==> config.mk <==
export PLATFORM = ihp-sg13g2
export DESIGN_NAME = mac_accum_flat
export DESIGN_NICKNAME = d
export VERILOG_FILES = /design/src/rtl/mac_accum_if.sv /design/src/rtl/mac_accum.sv /design/src/flat_wrapper.sv
export SDC_FILE = /design/constraint.sdc
export NUM_CORES = 1
export LEC_CHECK = 0
export BUFFER_PORTS_ARGS = -buffer_cell sg13g2_buf_2
export CELL_PAD_IN_SITES_DETAIL_PLACEMENT = 2
export CELL_PAD_IN_SITES_GLOBAL_PLACEMENT = 2
export CORE_UTILIZATION = 35
export DETAILED_ROUTE_END_ITERATION = 10
export GPL_TIMING_DRIVEN = 0
export PLACE_DENSITY_LB_ADDON = 0.1
export SLEW_MARGIN = 15
export SYNTH_ARGS = -nofsm -noshare
export SYNTH_HDL_FRONTEND = slang
export SYNTH_SLANG_ARGS = --single-unit
==> constraint.sdc <==
create_clock -name clk -period 1.3 [get_ports clk]
set_input_delay 0.13 -clock clk [delete_from_list [all_inputs] [get_ports clk]]
set_output_delay 0.13 -clock clk [all_outputs]
set_load 0.01 [all_outputs]
==> src/rtl/mac_accum_if.sv <==
`default_nettype none
// ============================================================================
// Module      : mac_accum_if
// Description : Bus bundle for the multiply-accumulate block. It carries the
//               run control (start/len), the product handshake
//               (prod/prod_valid/prod_ready) and the result/status outputs.
//               master modport : the producer / controller side
//               slave modport  : the mac_accum side
// Parameters  : ACC_W - accumulator and result width (8..16)
// Revision    : 1.0 - initial release
// ============================================================================
interface mac_accum_if #(
  parameter int ACC_W = 10
) ();

  logic             start;
  logic [3:0]       len;
  logic [6:0]       prod;
  logic             prod_valid;
  logic             prod_ready;
  logic [ACC_W-1:0] acc_out;
  logic             busy;
  logic             done;
  logic             ovf;

  modport master (
    output start, len, prod, prod_valid,
    input  prod_ready, acc_out, busy, done, ovf
  );

  modport slave (
    input  start, len, prod, prod_valid,
    output prod_ready, acc_out, busy, done, ovf
  );

endinterface
`default_nettype wire

==> src/rtl/mac_accum.sv <==
`default_nettype none
// ============================================================================
// Module      : mac_accum
// Description : Accumulates a run of unsigned 7-bit products from a 4x3
//               multiplier stage. A run is started from IDLE with a length
//               (0 encodes 16); each accepted product is added to the
//               accumulator, and after the last one the block spends one
//               cycle in DONE pulsing done before returning to IDLE.
//
// Ports       : clk             - clock, rising edge
//               rst_n           - asynchronous active-low reset
//               bus.start       - begin a run (sampled in IDLE only)
//               bus.len         - run length, 0 means 16
//               bus.prod        - product, 0..105
//               bus.prod_valid  - prod is valid
//               bus.prod_ready  - block accepts prod (high in ACC)
//               bus.acc_out     - accumulator value
//               bus.busy        - high in ACC and DONE
//               bus.done        - one-cycle completion pulse
//               bus.ovf         - sticky overflow flag of the current run
//
// Options     : MAC_ACCUM_SAT_EN - when defined the accumulator saturates at
//               2^ACC_W-1 on overflow; otherwise it wraps modulo 2^ACC_W.
// Parameters  : ACC_W - accumulator width, legal range 8..16
// Revision    : 1.0 - initial release
// ============================================================================
module mac_accum #(
  parameter int ACC_W = 10
) (
  input wire        clk,
  input wire        rst_n,
  mac_accum_if.slave bus
);

  typedef enum logic [1:0] {
    S_IDLE = 2'd0,
    S_ACC  = 2'd1,
    S_DONE = 2'd2
  } state_t;

  localparam logic [ACC_W-1:0] ACC_MAX = '1;

  state_t           state_q, state_d;
  logic [ACC_W-1:0] acc_q,   acc_d;
  logic [4:0]       count_q, count_d;   // must hold 16
  logic             ovf_q,   ovf_d;

  logic             xfer;
  logic [ACC_W:0]   sum;
  logic             carry;

  // Datapath: one extra bit on the adder exposes the carry out of the MSB.
  always_comb begin
    xfer  = (state_q == S_ACC) && bus.prod_valid;
    sum   = {1'b0, acc_q} + {{(ACC_W - 6){1'b0}}, bus.prod};
    carry = sum[ACC_W];
  end

  always_comb begin
    state_d = state_q;
    acc_d   = acc_q;
    count_d = count_q;
    ovf_d   = ovf_q;

    case (state_q)
      S_IDLE: begin
        if (bus.start) begin
          acc_d   = '0;
          ovf_d   = 1'b0;
          count_d = (bus.len == 4'd0) ? 5'd16 : {1'b0, bus.len};
          state_d = S_ACC;
        end
      end

      S_ACC: begin
        if (xfer) begin
          count_d = count_q - 5'd1;
          ovf_d   = ovf_q | carry;
`ifdef MAC_ACCUM_SAT_EN
          // Once clamped at the maximum, any further non-zero product
          // carries again, so the value stays pinned for the rest of the run.
          acc_d   = carry ? ACC_MAX : sum[ACC_W-1:0];
`else
          acc_d   = sum[ACC_W-1:0];
`endif
          // Leaving on the same edge as the final accumulate keeps the
          // done pulse exactly one cycle after the last product.
          if (count_q == 5'd1) begin
            state_d = S_DONE;
          end
        end
      end

      S_DONE: begin
        state_d = S_IDLE;
      end

      default: begin
        state_d = S_IDLE;
      end
    endcase
  end

  always_ff @(posedge clk or negedge rst_n) begin
    if (!rst_n) begin
      state_q <= S_IDLE;
      acc_q   <= '0;
      count_q <= '0;
      ovf_q   <= 1'b0;
    end else begin
      state_q <= state_d;
      acc_q   <= acc_d;
      count_q <= count_d;
      ovf_q   <= ovf_d;
    end
  end

  // All status outputs decode directly from registers, so reset forces
  // them low immediately.
  assign bus.prod_ready = (state_q == S_ACC);
  assign bus.busy       = (state_q != S_IDLE);
  assign bus.done       = (state_q == S_DONE);
  assign bus.acc_out    = acc_q;
  assign bus.ovf        = ovf_q;

endmodule
`default_nettype wire
==> src/flat_wrapper.sv <==
// flat-port wrapper written by rule: the top's interface ports become plain ports
module mac_accum_flat 
#(
  parameter int ACC_W = 10
)
  (clk, rst_n, bus_start, bus_len, bus_prod, bus_prod_valid, bus_prod_ready, bus_acc_out, bus_busy, bus_done, bus_ovf);
  mac_accum_if #(.ACC_W(ACC_W)) bus_i ();
  input wire clk;
  input wire rst_n;
  input wire logic [$bits(bus_i.start)-1:0] bus_start;
  input wire logic [$bits(bus_i.len)-1:0] bus_len;
  input wire logic [$bits(bus_i.prod)-1:0] bus_prod;
  input wire logic [$bits(bus_i.prod_valid)-1:0] bus_prod_valid;
  output wire logic [$bits(bus_i.prod_ready)-1:0] bus_prod_ready;
  output wire logic [$bits(bus_i.acc_out)-1:0] bus_acc_out;
  output wire logic [$bits(bus_i.busy)-1:0] bus_busy;
  output wire logic [$bits(bus_i.done)-1:0] bus_done;
  output wire logic [$bits(bus_i.ovf)-1:0] bus_ovf;
  assign bus_i.start = bus_start;
  assign bus_i.len = bus_len;
  assign bus_i.prod = bus_prod;
  assign bus_i.prod_valid = bus_prod_valid;
  assign bus_prod_ready = bus_i.prod_ready;
  assign bus_acc_out = bus_i.acc_out;
  assign bus_busy = bus_i.busy;
  assign bus_done = bus_i.done;
  assign bus_ovf = bus_i.ovf;
  mac_accum #(.ACC_W(ACC_W)) u_core (.clk(clk), .rst_n(rst_n), .bus(bus_i));
endmodule
==> ihp-sg13g2_excerpts/config.mk <==
# From ihp-sg13g2/config.mk (excerpt)
# The design's config.mk overrides what is set with ?=.
export DONT_USE_CELLS += \
sg13g2_lgcp_1 \
sg13g2_sighold \
sg13g2_slgcp_1 \
sg13g2_dfrbp_2
export MIN_ROUTING_LAYER    ?= Metal2
export MAX_ROUTING_LAYER    ?= Metal5
==> ihp-sg13g2_excerpts/tech.lef <==
# From ihp-sg13g2/lef/sg13g2_tech.lef (excerpt)
LAYER Metal1
  TYPE ROUTING ;
  DIRECTION HORIZONTAL ;
  PITCH 0.42 ;
  WIDTH 0.16 ;
END Metal1
LAYER Metal2
  TYPE ROUTING ;
  DIRECTION VERTICAL ;
  PITCH 0.48 ;
  WIDTH 0.20 ;
END Metal2
LAYER Metal3
  TYPE ROUTING ;
  DIRECTION HORIZONTAL ;
  PITCH 0.42 ;
  WIDTH 0.20 ;
END Metal3
LAYER Metal4
  TYPE ROUTING ;
  DIRECTION VERTICAL ;
  PITCH 0.48 ;
  WIDTH 0.20 ;
END Metal4
LAYER Metal5
  TYPE ROUTING ;
  DIRECTION HORIZONTAL ;
  PITCH 0.42 ;
  WIDTH 0.20 ;
END Metal5
# From ihp-sg13g2/lef/sg13g2_stdcell.lef (excerpt)
SITE CoreSite
  CLASS CORE ;
  SIZE 0.48 BY 3.78 ;
END CoreSite
==> ihp-sg13g2_excerpts/setRC.tcl <==
# From ihp-sg13g2/setRC.tcl (excerpt)
# Resistance in kohm and capacitance in pF, per um of wire. Final timing uses extracted values instead.
set_layer_rc -layer Metal2 -resistance 2.53519E-03 -capacitance 1.69121E-04
set_layer_rc -layer Metal3 -resistance 1.54329E-03 -capacitance 1.82832E-04
set_layer_rc -layer Metal4 -resistance 6.31424E-04 -capacitance 1.66454E-04
set_layer_rc -layer Metal5 -resistance 6.84051E-04 -capacitance 8.57431E-05
set_wire_rc -signal -resistance 2.07259E-03 -capacitance 1.73072E-04
set_wire_rc -clock -resistance 2.48603E-03 -capacitance 1.44812E-04
==> ihp-sg13g2_excerpts/cells.lib <==
/* Parts of the Liberty data used for synthesis and timing (excerpt, values as in the source). It
   holds, for a selection of cell families, the type with the most total area after synthesis of the
   first run. It also covers part of the worst setup path after synthesis of the first run. Delay
   tables are given for some arcs of that path, cut to the rows and columns near its slews and
   loads. Where several tables fit an arc's edges, the slowest sets its delay; tables that set no
   delay on this path are left out. Everything else is left out. */
/* ihp-sg13g2/lib/sg13g2_stdcell_typ_1p20V_25C.lib */
library (sg13g2_stdcell_typ_1p20V_25C) {
  delay_model : table_lookup;
  capacitive_load_unit (1,pf);
  leakage_power_unit : "1pW";
  time_unit : "1ns";
  voltage_unit : "1V";
  input_threshold_pct_fall : 50;
  input_threshold_pct_rise : 50;
  nom_temperature : 25;
  nom_voltage : 1.2;
  output_threshold_pct_fall : 50;
  output_threshold_pct_rise : 50;
  slew_lower_threshold_pct_fall : 20;
  slew_lower_threshold_pct_rise : 20;
  slew_upper_threshold_pct_fall : 80;
  slew_upper_threshold_pct_rise : 80;
  operating_conditions (sg13g2_stdcell_typ_1p20V_25C) {
    process : 1;
    temperature : 25;
    voltage : 1.2;
  }
  lu_table_template (TIMING_DELAY_7x7ds1) {
    variable_1 : input_net_transition;
    variable_2 : total_output_net_capacitance;
  }
  cell (sg13g2_a21o_1) {
    area : 12.7008;
    pin (X) {
      direction : "output";
      function : "((A1*A2)+B1)";
      max_capacitance : 0.3;
      timing () {
        related_pin : "A2";
        timing_sense : positive_unate;
        timing_type : combinational;
        when : "!B1";
        cell_rise (TIMING_DELAY_7x7ds1) {
          index_1 ("0.0186, 0.0966");
          index_2 ("0.001, 0.0234");
          values ( \
            "0.0846909, 0.155278", \
            "0.117911, 0.188922" \
          );
        }
      }
    }
    pin (A1) {
      direction : "input";
      capacitance : 0.00271758;
    }
    pin (A2) {
      direction : "input";
      capacitance : 0.00280734;
    }
    pin (B1) {
      direction : "input";
      capacitance : 0.00263163;
    }
  }
  cell (sg13g2_a21o_2) {
    area : 14.5152;
    pin (X) {
      direction : "output";
      function : "((A1*A2)+B1)";
      max_capacitance : 0.6;
      timing () {
        related_pin : "A2";
        timing_sense : positive_unate;
        timing_type : combinational;
        when : "!B1";
        cell_fall (TIMING_DELAY_7x7ds1) {
          index_1 ("0.0186, 0.0966");
          index_2 ("0.001, 0.0468");
          values ( \
            "0.125686, 0.20309", \
            "0.157745, 0.235208" \
          );
        }
      }
    }
    pin (A1) {
      direction : "input";
      capacitance : 0.00289873;
    }
    pin (A2) {
      direction : "input";
      capacitance : 0.00289238;
    }
    pin (B1) {
      direction : "input";
      capacitance : 0.00274853;
    }
  }
  cell (sg13g2_a22oi_1) {
    area : 10.8486;
    pin (Y) {
      direction : "output";
      function : "!((A1*A2)+(B1*B2))";
      max_capacitance : 0.3;
      timing () {
        related_pin : "B1";
        timing_sense : negative_unate;
        timing_type : combinational;
        when : "(A1 * !A2)";
        cell_fall (TIMING_DELAY_7x7ds1) {
          index_1 ("0.0966, 0.174, 0.3294");
          index_2 ("0.001, 0.0234");
          values ( \
            "0.0650739, 0.169775", \
            "0.0807496, 0.201356", \
            "0.101953, 0.253105" \
          );
        }
      }
    }
    pin (A1) {
      direction : "input";
      capacitance : 0.00310361;
    }
    pin (A2) {
      direction : "input";
      capacitance : 0.00309569;
    }
    pin (B1) {
      direction : "input";
      capacitance : 0.00303787;
    }
    pin (B2) {
      direction : "input";
      capacitance : 0.00301539;
    }
  }
  cell (sg13g2_buf_4) {
    area : 14.5152;
    pin (X) {
      direction : "output";
      function : "A";
      max_capacitance : 1.2;
      timing () {
        related_pin : "A";
        timing_sense : positive_unate;
        timing_type : combinational;
        cell_fall (TIMING_DELAY_7x7ds1) {
          index_1 ("0.0186, 0.0966");
          index_2 ("0.001, 0.0936");
          values ( \
            "0.0624446, 0.126646", \
            "0.0998451, 0.165055" \
          );
        }
      }
    }
    pin (A) {
      direction : "input";
      capacitance : 0.00370215;
    }
  }
  cell (sg13g2_dfrbpq_1) {
    area : 48.9888;
    cell_leakage_power : 510.516;
    pin (Q) {
      direction : "output";
      function : "IQ";
      max_capacitance : 0.3;
      timing () {
        related_pin : "CLK";
        timing_sense : non_unate;
        timing_type : rising_edge;
        cell_rise (TIMING_DELAY_7x7ds1) {
          index_1 ("0.0186, 0.0966");
          index_2 ("0.0234, 0.039, 0.0648");
          values ( \
            "0.221556, 0.264872, 0.336742", \
            "0.259702, 0.303134, 0.374646" \
          );
        }
      }
    }
    pin (CLK) {
      direction : "input";
      capacitance : 0.00276968;
    }
    pin (D) {
      direction : "input";
      capacitance : 0.00141962;
    }
    pin (RESET_B) {
      direction : "input";
      capacitance : 0.00508666;
    }
    ff (IQ,IQN) {
      clear : "RESET_B'";
      clocked_on : "CLK";
      next_state : "D";
    }
  }
  cell (sg13g2_nand2_1) {
    area : 7.2576;
    cell_leakage_power : 81.2456;
    pin (Y) {
      direction : "output";
      function : "!(A*B)";
      max_capacitance : 0.3;
    }
    pin (A) {
      direction : "input";
      capacitance : 0.00288593;
    }
    pin (B) {
      direction : "input";
      capacitance : 0.00297812;
    }
  }
  cell (sg13g2_o21ai_1) {
    area : 9.072;
    cell_leakage_power : 126.64;
    pin (Y) {
      direction : "output";
      function : "!((A1+A2)*B1)";
      max_capacitance : 0.3;
      timing () {
        related_pin : "A1";
        timing_sense : negative_unate;
        timing_type : combinational;
        cell_rise (TIMING_DELAY_7x7ds1) {
          index_1 ("0.0186, 0.0966");
          index_2 ("0.001, 0.0234, 0.039");
          values ( \
            "0.0668415, 0.223627, 0.330984", \
            "0.0953483, 0.256032, 0.363672" \
          );
        }
      }
    }
    pin (A1) {
      direction : "input";
      capacitance : 0.00337155;
    }
    pin (A2) {
      direction : "input";
      capacitance : 0.0033406;
    }
    pin (B1) {
      direction : "input";
      capacitance : 0.00320963;
    }
  }
}
======== Cells and area after synthesis of the first run, for the excerpt's cell types ========
cells by type
  library cell      count  area (um^2)
  dfrbpq_1          18     881.8
  o21ai_1           24     217.7
  nand2_1           20     145.2
  a22oi_1           5      54.2
  a21o_1            3      38.1
  a21o_2            1      14.5
  buf_4             1      14.5
  other types (25)  86     918.1
  all cells         158    2,284.1

======== Worst setup path after synthesis of the first run, arc by arc ========
No wires, ideal clock.
start of the path
  kind .................................... flip-flop to flip-flop
  launch clock arrival .................... 0.0000 ns
arc by arc
  library cell  pins      transitions   input slew (ns)  fanout  load capacitance (pF)  arc delay (ns)  arrival at the output (ns)
  dfrbpq_1      CLK to Q  rise to rise  0.0000           7       0.0281                 0.2256          0.2256
  a22oi_1       A2 to Y   rise to fall  0.1221           1       0.0033                 0.0961          0.3217
  o21ai_1       A1 to Y   fall to rise  0.0651           2       0.0064                 0.1218          0.4436
  a22oi_1       B1 to Y   rise to fall  0.1016           1       0.0036                 0.0781          0.5216
  buf_4         A to X    fall to fall  0.0661           8       0.0257                 0.1025          0.6242
  a21o_2        A2 to X   fall to fall  0.0358           2       0.0090                 0.1462          0.7704
  a21oi_2       A2 to Y   fall to rise  0.0398           2       0.0057                 0.0724          0.8428
  a21o_1        A2 to X   rise to rise  0.0558           1       0.0014                 0.1018          0.9446
at the end point
  data arrival time ....................... 0.9446 ns
  data required time ...................... 1.1832 ns
  slack ................................... 0.2386 ns

==> results of run 1 <==
kinds of logic (layout without fill, tap and decap cells):
family,count (synthesis),in the layout,share of synthesized area
and+or+nand+nor,65,65,0.250
AOI/OAI and AO/OA,49,49,0.220
DFF,18,18,0.386
buffers and inverters,17,59,0.0834
xor gates and xnor gates,7,7,0.0445
muxes,2,2,0.0159
registers in the layout (all words and copies together), names as in the netlist:
signal              flops
u_core.bus.acc_out     10
u_core.bus.ovf          1
u_core.count_q          5
u_core.state_q          2
Yosys cell counts (all sizes together):
cell type | n | share of area
a21o | 4 | 0.023
a21oi | 11 | 0.046
a221oi | 5 | 0.032
a22oi | 5 | 0.024
and2 | 6 | 0.025
and3 | 1 | 0.0056
and4 | 2 | 0.013
buf | 6 | 0.052
dfrbpq | 18 | 0.39
inv | 11 | 0.032
mux2 | 2 | 0.016
nand2 | 20 | 0.064
nand2b | 4 | 0.018
nand3 | 1 | 0.0040
nand3b | 1 | 0.0056
nor2 | 14 | 0.048
nor2b | 2 | 0.0079
nor3 | 6 | 0.024
nor4 | 4 | 0.019
o21ai | 24 | 0.095
or2 | 3 | 0.012
or3 | 1 | 0.0056
xnor2 | 5 | 0.032
xor2 | 2 | 0.013
final cells by class:
type	instances	area, um^2	share of cell area
clock inverter	2	10.9	0.00399
buffer	6	118	0.0433
clock buffer	5	72.6	0.0266
inverter	11	72.6	0.0266
multi-input combinational	123	1210	0.445
timing repair buffer	35	356	0.130
sequential	18	884	0.324
metal layers:
metal | global-route usage | vias up | share of wire
Metal1 | - | 650 | -
Metal2 | 0.155 | 566 | 0.58
Metal3 | 0.0864 | 9 | 0.41
Metal4 | 0 | 0 | 0.0077
Metal5 | 0 | - | 0
timing repair:
item                       CTS  global route
hold buffers                 0             0
resized for setup            7             4
hold endpoints to repair     0             0
setup buffers                0             1
setup endpoints to repair   12            10
pin swaps                    1             2
where the power goes:
group	total, mW	switching, mW	internal, mW
clock network	0.289	0.142	0.146
logic	1.14	0.595	0.549
registers	1.20	0.165	1.04
total	2.64	0.902	1.73
final timing paths:
check	startpoint	cells past startpoint	slack, ns	to
max	u_core.state_q[1]	11	0.07	u_core.bus.acc_out[9]
min	bus_len[0]	3	0.15	u_core.count_q[0]
max reg2reg	u_core.state_q[1]	11	0.07	u_core.bus.acc_out[9]
min reg2reg	u_core.count_q[4]	2	0.32	u_core.count_q[4]
max in group asynchronous	rst_n	3	0.52	u_core.bus.acc_out[9]
min in group asynchronous	rst_n	1	0.16	u_core.bus.acc_out[5]
worst max-delay path, delay by kind of cell, from the launching register on:
family / cells / cell delay, ns
AOI/OAI and AO/OA: 2 / 0.17
DFF: 1 / 0.19
muxes: 1 / 0.12
buffers and inverters: 6 / 0.43
and+or+nand+nor: 2 / 0.21
==> run metrics, run 1 <==
DP Cell Count 192; pins over their fanout limit 0; Inserted Clock Buffers 5; CTS max path bufs 2; commonest non-fill, non-tap cell in the layout buf_2; final worst-path cycle share 0.950; estimated wirelength of the detail-placed design 4300 um; Metal2 wire length 3190 um; IO Pins 29; Tmin final 1.23 ns; Critical Path RT 1.37 ns; Crit. End Element register; Routed wire per std cell 27.4 um; wire length on Metal4 42 um; Slew Viols, Final 0; relative slew slack 0.890; worst skew pair latency 0.19 ns; Max stage delay cell, worst path dfrbpq_2; Clock Skew 0.00144 ns; Post-DP Area 0.00258 mm^2; DR WL Metal3 2250 um; routed wire length 5480 um; nets@finish 215; setup_tns 0 ns; status finished, final reports clean; leakage 236 nW; vias in the first global route 1,306; CP Class register to register; Total Power 2.64 mW; final setup vio count 0; CTS HTree Levels 2; final non-filler cell total 200; 1st-pass router iterations 4; core area 0.00636 mm^2; Vias/cell 6.13; CTS tree built; Arr. time, crit path 1.31 ns; Starting Density 0.359; GR Util All Layers 0.0581; Yosys reg bits 18; CP most frequent cell buf_8; Die Ht 116 um; DR vias 1,225; Net Count, Synth 173; crit-path max FO 8; clock-pin slew on the worst setup and hold paths 0.04 ns; max-cap violation count 0; Post-Synthesis Cells 158; pwr dens 967 mW/mm^2; share of cells above drive strength 1 0.255; Max IR drop VDD 9.05 mV; initial antenna violation count 0; root buf cell buf_4; Seq/Total Area, Yosys 0.386; final global-route overflow total 0; tapcells inserted 0; largest net degree at the start of global routing 9; Final Hold Viols 0; first-pass GRT wire length 8610 um; Die Area 0.0134 mm^2; CP Cell Sequence nand2b_2 > buf_8 > buf_8 > inv_8 > and2_2 > buf_8 > buf_8 > buf_8 > o21ai_1 > o21ai_1 > mux2_1; Worst Hold Class primary input to register; post-synthesis cell area 0.00228 mm^2; Synth warnings 1; Yosys cell types 32; row count 21; Starting DRT DRC Count 94; PortBufs 28; gpl congestion 0.485; DIE WIDTH 116 um; Sink Count 18; Syn Area/Cell 14.5 um^2; Area growth, synth to finish 19.3%; Fmax 810 MHz; most frequent cells in the layout 30 x buf_2, 24 x o21ai_1, 20 x nand2_1, 17 x dfrbpq_1; fin area 0.00273 mm^2; Finished Core Util 0.428; n_diodes 0; final hold slack 0.153 ns; Layout fillers 444; DRC Markers 0; Largest stage delay, worst path 0.19 ns; fin worst setup slack 0.0651 ns; pre-CTS setup slack -0.218 ns; Detail Route Antenna Nets 0; Worst Tran Pin Value 0.277 ns; Critical Path Start Type register
(Power assumes the default switching activity.)
==> inputs of run 2 (changes only) <==
Settings changed: GPL_ROUTABILITY_DRIVEN set to 0.
Clock period 1.3 ns to 1.4 ns, I/O delays scaled along.
==> run 2 against run 1 <==
Setup slack gained 0.044 ns. Largest cell class unchanged. Cell area shrank 1.3%. Via count grew 0.16%. Clock-buffer cell count is the same. Critical path depth is the same. Clock power shrank 7.3%. Register-to-register slack gained 0.04 ns. Die area is the same.
==> run metrics, run 2 (synthesis results as in run 1) <==
crit-path max FO 8; Critical Path RT 1.47 ns; Critical Path Start Type register; n_diodes 0; max reg flops 10; root buf cell buf_4; clock-pin slew on the worst setup and hold paths 0.04 ns; DR vias 1,227; CP Class register to register; Max IR drop VDD 8.38 mV; Sink Count 18; Clock Skew 0.00211 ns; Multi-input gate area 0.00121 mm^2; status finished, final reports clean; relative slew slack 0.890; Die Area 0.0134 mm^2; Slew Viols, Final 0; Fmax 774 MHz; core area 0.00636 mm^2; first-pass GRT wire length 8630 um; CTS HTree Levels 2; initial antenna violation count 0; nets@finish 214; row count 21; P_int 1.57 mW; leakage 238 nW; CTS max path bufs 2; Worst Hold Class primary input to register; Total Power 2.40 mW; routed wire length 5440 um; commonest non-fill, non-tap cell in the layout buf_2; worst skew pair latency 0.19 ns; tapcells inserted 0; pins over their fanout limit 0; Routed wire per std cell 27.3 um; sw frac 0.344; largest net degree at the start of global routing 9; Arr. time, crit path 1.36 ns; PortBufs 28; IO Pins 29; DP Cell Count 192; switching power 0.826 mW; Layout fillers 447; Worst Tran Pin Value 0.276 ns; final global-route overflow total 0; RSZ-0062 raised after global routing false; vias in the first global route 1,308; Inserted Clock Buffers 5; DIE WIDTH 116 um; max-cap violation count 0; 1st-pass router iterations 4; Seq pwr share 0.466; GR Util All Layers 0.0583; Starting Density 0.359; DRC Markers 0; Detail Route Antenna Nets 0; hold buffers post-CTS 0; final setup vio count 0; most frequent cells in the layout 30 x buf_2, 24 x o21ai_1, 20 x nand2_1, 18 x dfrbpq_1; Crit. End Element register; Die Ht 116 um; total setup buffers inserted after CTS 0; CTS tree built; pwr dens 892 mW/mm^2; Final Hold Viols 0; clock power share 0.112; final non-filler cell total 199; Tmin final 1.29 ns; Area growth, synth to finish 17.7%; Starting DRT DRC Count 87; Vias/cell 6.17; final worst-path cycle share 0.922; share of cells above drive strength 1 0.251; estimated wirelength of the detail-placed design 4300 um; Comb power frac 0.422; sequential cell area 882 um^2
[run 2: cell types whose count changed in the layout (fill, tap and decap cells not counted), sizes merged]
cell  change
buf       -1
[run 2: layout make-up]
class,instances,area share
multi-input combinational,123,0.451
sequential,18,0.328
timing repair buffer,34,0.119
buffer,6,0.0439
clock buffer,5,0.0270
inverter,11,0.0270
clock inverter,2,0.00405
[run 2: through the flow]
step | setup TNS (ns) | setup WS (ns) | instance area (um^2) | hold slack (ns) | util
floorplan | 0 | 0.339 | 2280 | 0.237 | -
global placement | 0 | 0.225 | 2540 | 0.297 | 0.399
detailed placement | -0.671 | -0.118 | 2580 | 0.307 | 0.406
CTS | 0 | 0.0192 | 2670 | 0.158 | 0.420
global route | 0 | 0.0372 | 2690 | 0.155 | 0.423
finish | 0 | 0.109 | 2690 | 0.164 | 0.423
[run 2: worst paths after layout]
kind                       depth (start not counted)         startpoint                     to  slack [ns]
max                                               11  u_core.state_q[1]  u_core.bus.acc_out[9]        0.11
min                                                3         bus_len[0]      u_core.count_q[0]        0.16
max reg2reg                                       11  u_core.state_q[1]  u_core.bus.acc_out[9]        0.11
min reg2reg                                        2  u_core.count_q[4]      u_core.count_q[4]        0.33
max in group asynchronous                          3              rst_n  u_core.bus.acc_out[9]        0.62
min in group asynchronous                          1              rst_n      u_core.count_q[0]        0.17
[run 2: timing repair]
item	CTS	global route
hold endpoints to repair	0	0
endpoints found under the setup margin	9	8
resized for setup	3	4
[run 2: worst max-delay path, stage by stage, from the launching register on]
cell,delay [ns]
dfrbpq_1,0.19
nand2b_2,0.11
buf_8,0.08
buf_4,0.10
inv_8,0.03
and2_2,0.10
buf_8,0.08
buf_8,0.07
buf_4,0.11
o21ai_1,0.06
o21ai_1,0.11
mux2_1,0.12
[run 2: power groups by stage]
stage	clock (mW)	sequential [mW]	combinational, mW
detailed placement	0	1.13	0.993
global placement	0	1.11	0.931
finish	0.268	1.12	1.01
CTS	0.276	1.12	1.01
floorplan	0	1.11	0.665
global route	0.302	1.14	1.13
[run 2: layer usage]
| metal | GRT usage | wire length [um] | vias to the layer above |
|---|---|---|---|
| Metal1 | - | - | 649 |
| Metal2 | 0.156 | 3090 | 555 |
| Metal3 | 0.0862 | 2240 | 23 |
| Metal4 | 0 | 113 | 0 |
| Metal5 | 0 | 0 | - |
==> inputs of run 3 (changes only) <==
Settings changed: SETUP_SLACK_MARGIN set to 0.4.
==> run 3 against run 2 <==
Setup slack better by 0.0071 ns. Via count grew 18%. Clock power increased by 3%. Largest power group is now combinational logic. Wire length is 32% higher. Hold slack better by 0.018 ns. Non-clock buffer count rose by 31. Clock-buffer cell count is the same. Core utilization grew 8.8 points.
==> run metrics, run 3 (synthesis results as in run 1) <==
clock power share 0.093; Sink Count 18; final worst-path cycle share 0.917; routed wire length 7170 um; CTS max path bufs 2; max reg flops 10; Fmax 779 MHz; fin area 0.00325 mm^2; r2r setup slk 0.12 ns; Comb power frac 0.521; Worst R2R Path Depth 12; PortBufs 28; CP endpoint u_core.bus.acc_out[2]; Area growth, synth to finish 42.2%; DIE WIDTH 116 um; Starting Density 0.359; Post-DP Area 0.00261 mm^2; RSZ-0062 raised after global routing true; DR vias 1,444; Detail Route Antenna Nets 0; CP Class register to register; CP top delay family buffers and inverters; setup_tns 0 ns; final setup vio count 0; Worst Tran Pin Value 0.284 ns; P_int 1.93 mW; relative slew slack 0.887; CTS HTree Levels 2; crit-path max FO 3; total stage count of the critical path 12; estimated wirelength of the detail-placed design 4340 um; final hold slack 0.182 ns; critical path launch point u_core.state_q[1]; final non-filler cell total 230; Vias/cell 6.28; Slew Viols, Final 0; Final Hold Viols 0; clock-pin slew on the worst setup and hold paths 0.04 ns; row count 21; Starting DRT DRC Count 110; Die Area 0.0134 mm^2; commonest non-fill, non-tap cell in the layout buf_2; hold buffers post-CTS 0; pwr dens 918 mW/mm^2; 1st-pass router iterations 4; CP Cell Sequence nand2b_2 > buf_8 > buf_16 > inv_8 > buf_1 > nand2_2 > buf_8 > buf_1 > buf_2 > o21ai_1 > nand2_1 > o21ai_1; core area 0.00636 mm^2; worst skew pair latency 0.19 ns; Arr. time, crit path 1.35 ns; Tmin final 1.28 ns; pins over their fanout limit 0; initial antenna violation count 0; Seq pwr share 0.386; n_diodes 0; Clock Skew 0.00672 ns; Largest stage delay, worst path 0.19 ns; Crit. End Element register; Critical Path RT 1.46 ns; Routed wire per std cell 31.2 um; final global-route overflow total 0; Inserted Clock Buffers 5; R2R Path End u_core.bus.acc_out[2]; CTS tree built; share of cells above drive strength 1 0.339; Critical Path Start Type register; sw frac 0.351; root buf cell buf_4; Layout fillers 420; switching power 1.05 mW; Worst Hold Class primary input to register; fin worst setup slack 0.116 ns; tapcells inserted 0; Max stage delay cell, worst path dfrbpq_2; most frequent cells in the layout 32 x buf_2, 24 x o21ai_1, 24 x buf_1, 17 x nand2_1, 12 x inv_1; first-pass GRT wire length 9760 um; WP buf/inv 7; leakage 214 nW; largest net degree at the start of global routing 9; vias in the first global route 1,404; Die Ht 116 um; max-cap violation count 0; DP Cell Count 193; status finished, final reports clean; nets@finish 245; DRC Markers 0; GR Util All Layers 0.0665; Max IR drop VDD 8.12 mV; worst flop-to-flop path startpoint u_core.state_q[1]; IO Pins 29; pre-CTS setup slack -0.131 ns
-- run 3: layout make-up --
class,count,area (um^2),area share
multi-input cells,123,1290,0.397
clock buffers,5,72.6,0.0223
inverters,11,72.6,0.0223
clock inverters,2,10.9,0.00335
flip-flops and latches,18,894,0.275
repair buffers,65,755,0.232
plain buffers,6,154,0.0475
-- run 3: worst min path at each step --
stage | from | cells after the start | endpoint
2_1_floorplan | rst_n | 0 | u_core.bus.acc_out[6]
5_1_grt | bus_len[1] | 3 | u_core.count_q[1]
6_report | bus_len[2] | 3 | u_core.count_q[2]
3_5_place_dp | u_core.count_q[4] | 2 | u_core.count_q[4]
4_1_cts | bus_len[0] | 3 | u_core.count_q[0]
3_3_place_gp | u_core.count_q[4] | 2 | u_core.count_q[4]
-- run 3: layer usage --
layer,wire length (um),vias up,track usage,share of wire
Metal4,77,0,0,0.011
Metal3,2670,19,0.0849,0.37
Metal1,-,715,-,-
Metal2,4420,710,0.196,0.62
Metal5,0,-,0,0
-- run 3: power by group through the flow --
stage               logic (mW)  registers (mW)  clock network [mW]
global route              1.68            1.17               0.303
finish                    1.55            1.15               0.276
CTS                       1.24            1.13               0.279
floorplan                0.671            1.12                   0
global placement         0.941            1.13                   0
detailed placement        1.00            1.14                   0
-- run 3: timing repair --
action                     CTS  global route
gates resized for setup     20            20
setup buffers               18            12
setup endpoints to repair   17            18
pin swaps                    8            12
-- run 3: tightest hold or removal path: stages --
cell	delay (ns)
buf_2	0.06
a21oi_1	0.07
o21ai_1	0.06
-- run 3: metrics by stage --
stage	power [mW]	util
6_report	2.98	0.510
5_1_grt	3.15	0.510
4_1_cts	2.65	0.466
3_5_place_dp	2.15	0.411
3_3_place_gp	2.07	0.403
2_1_floorplan	1.79	-
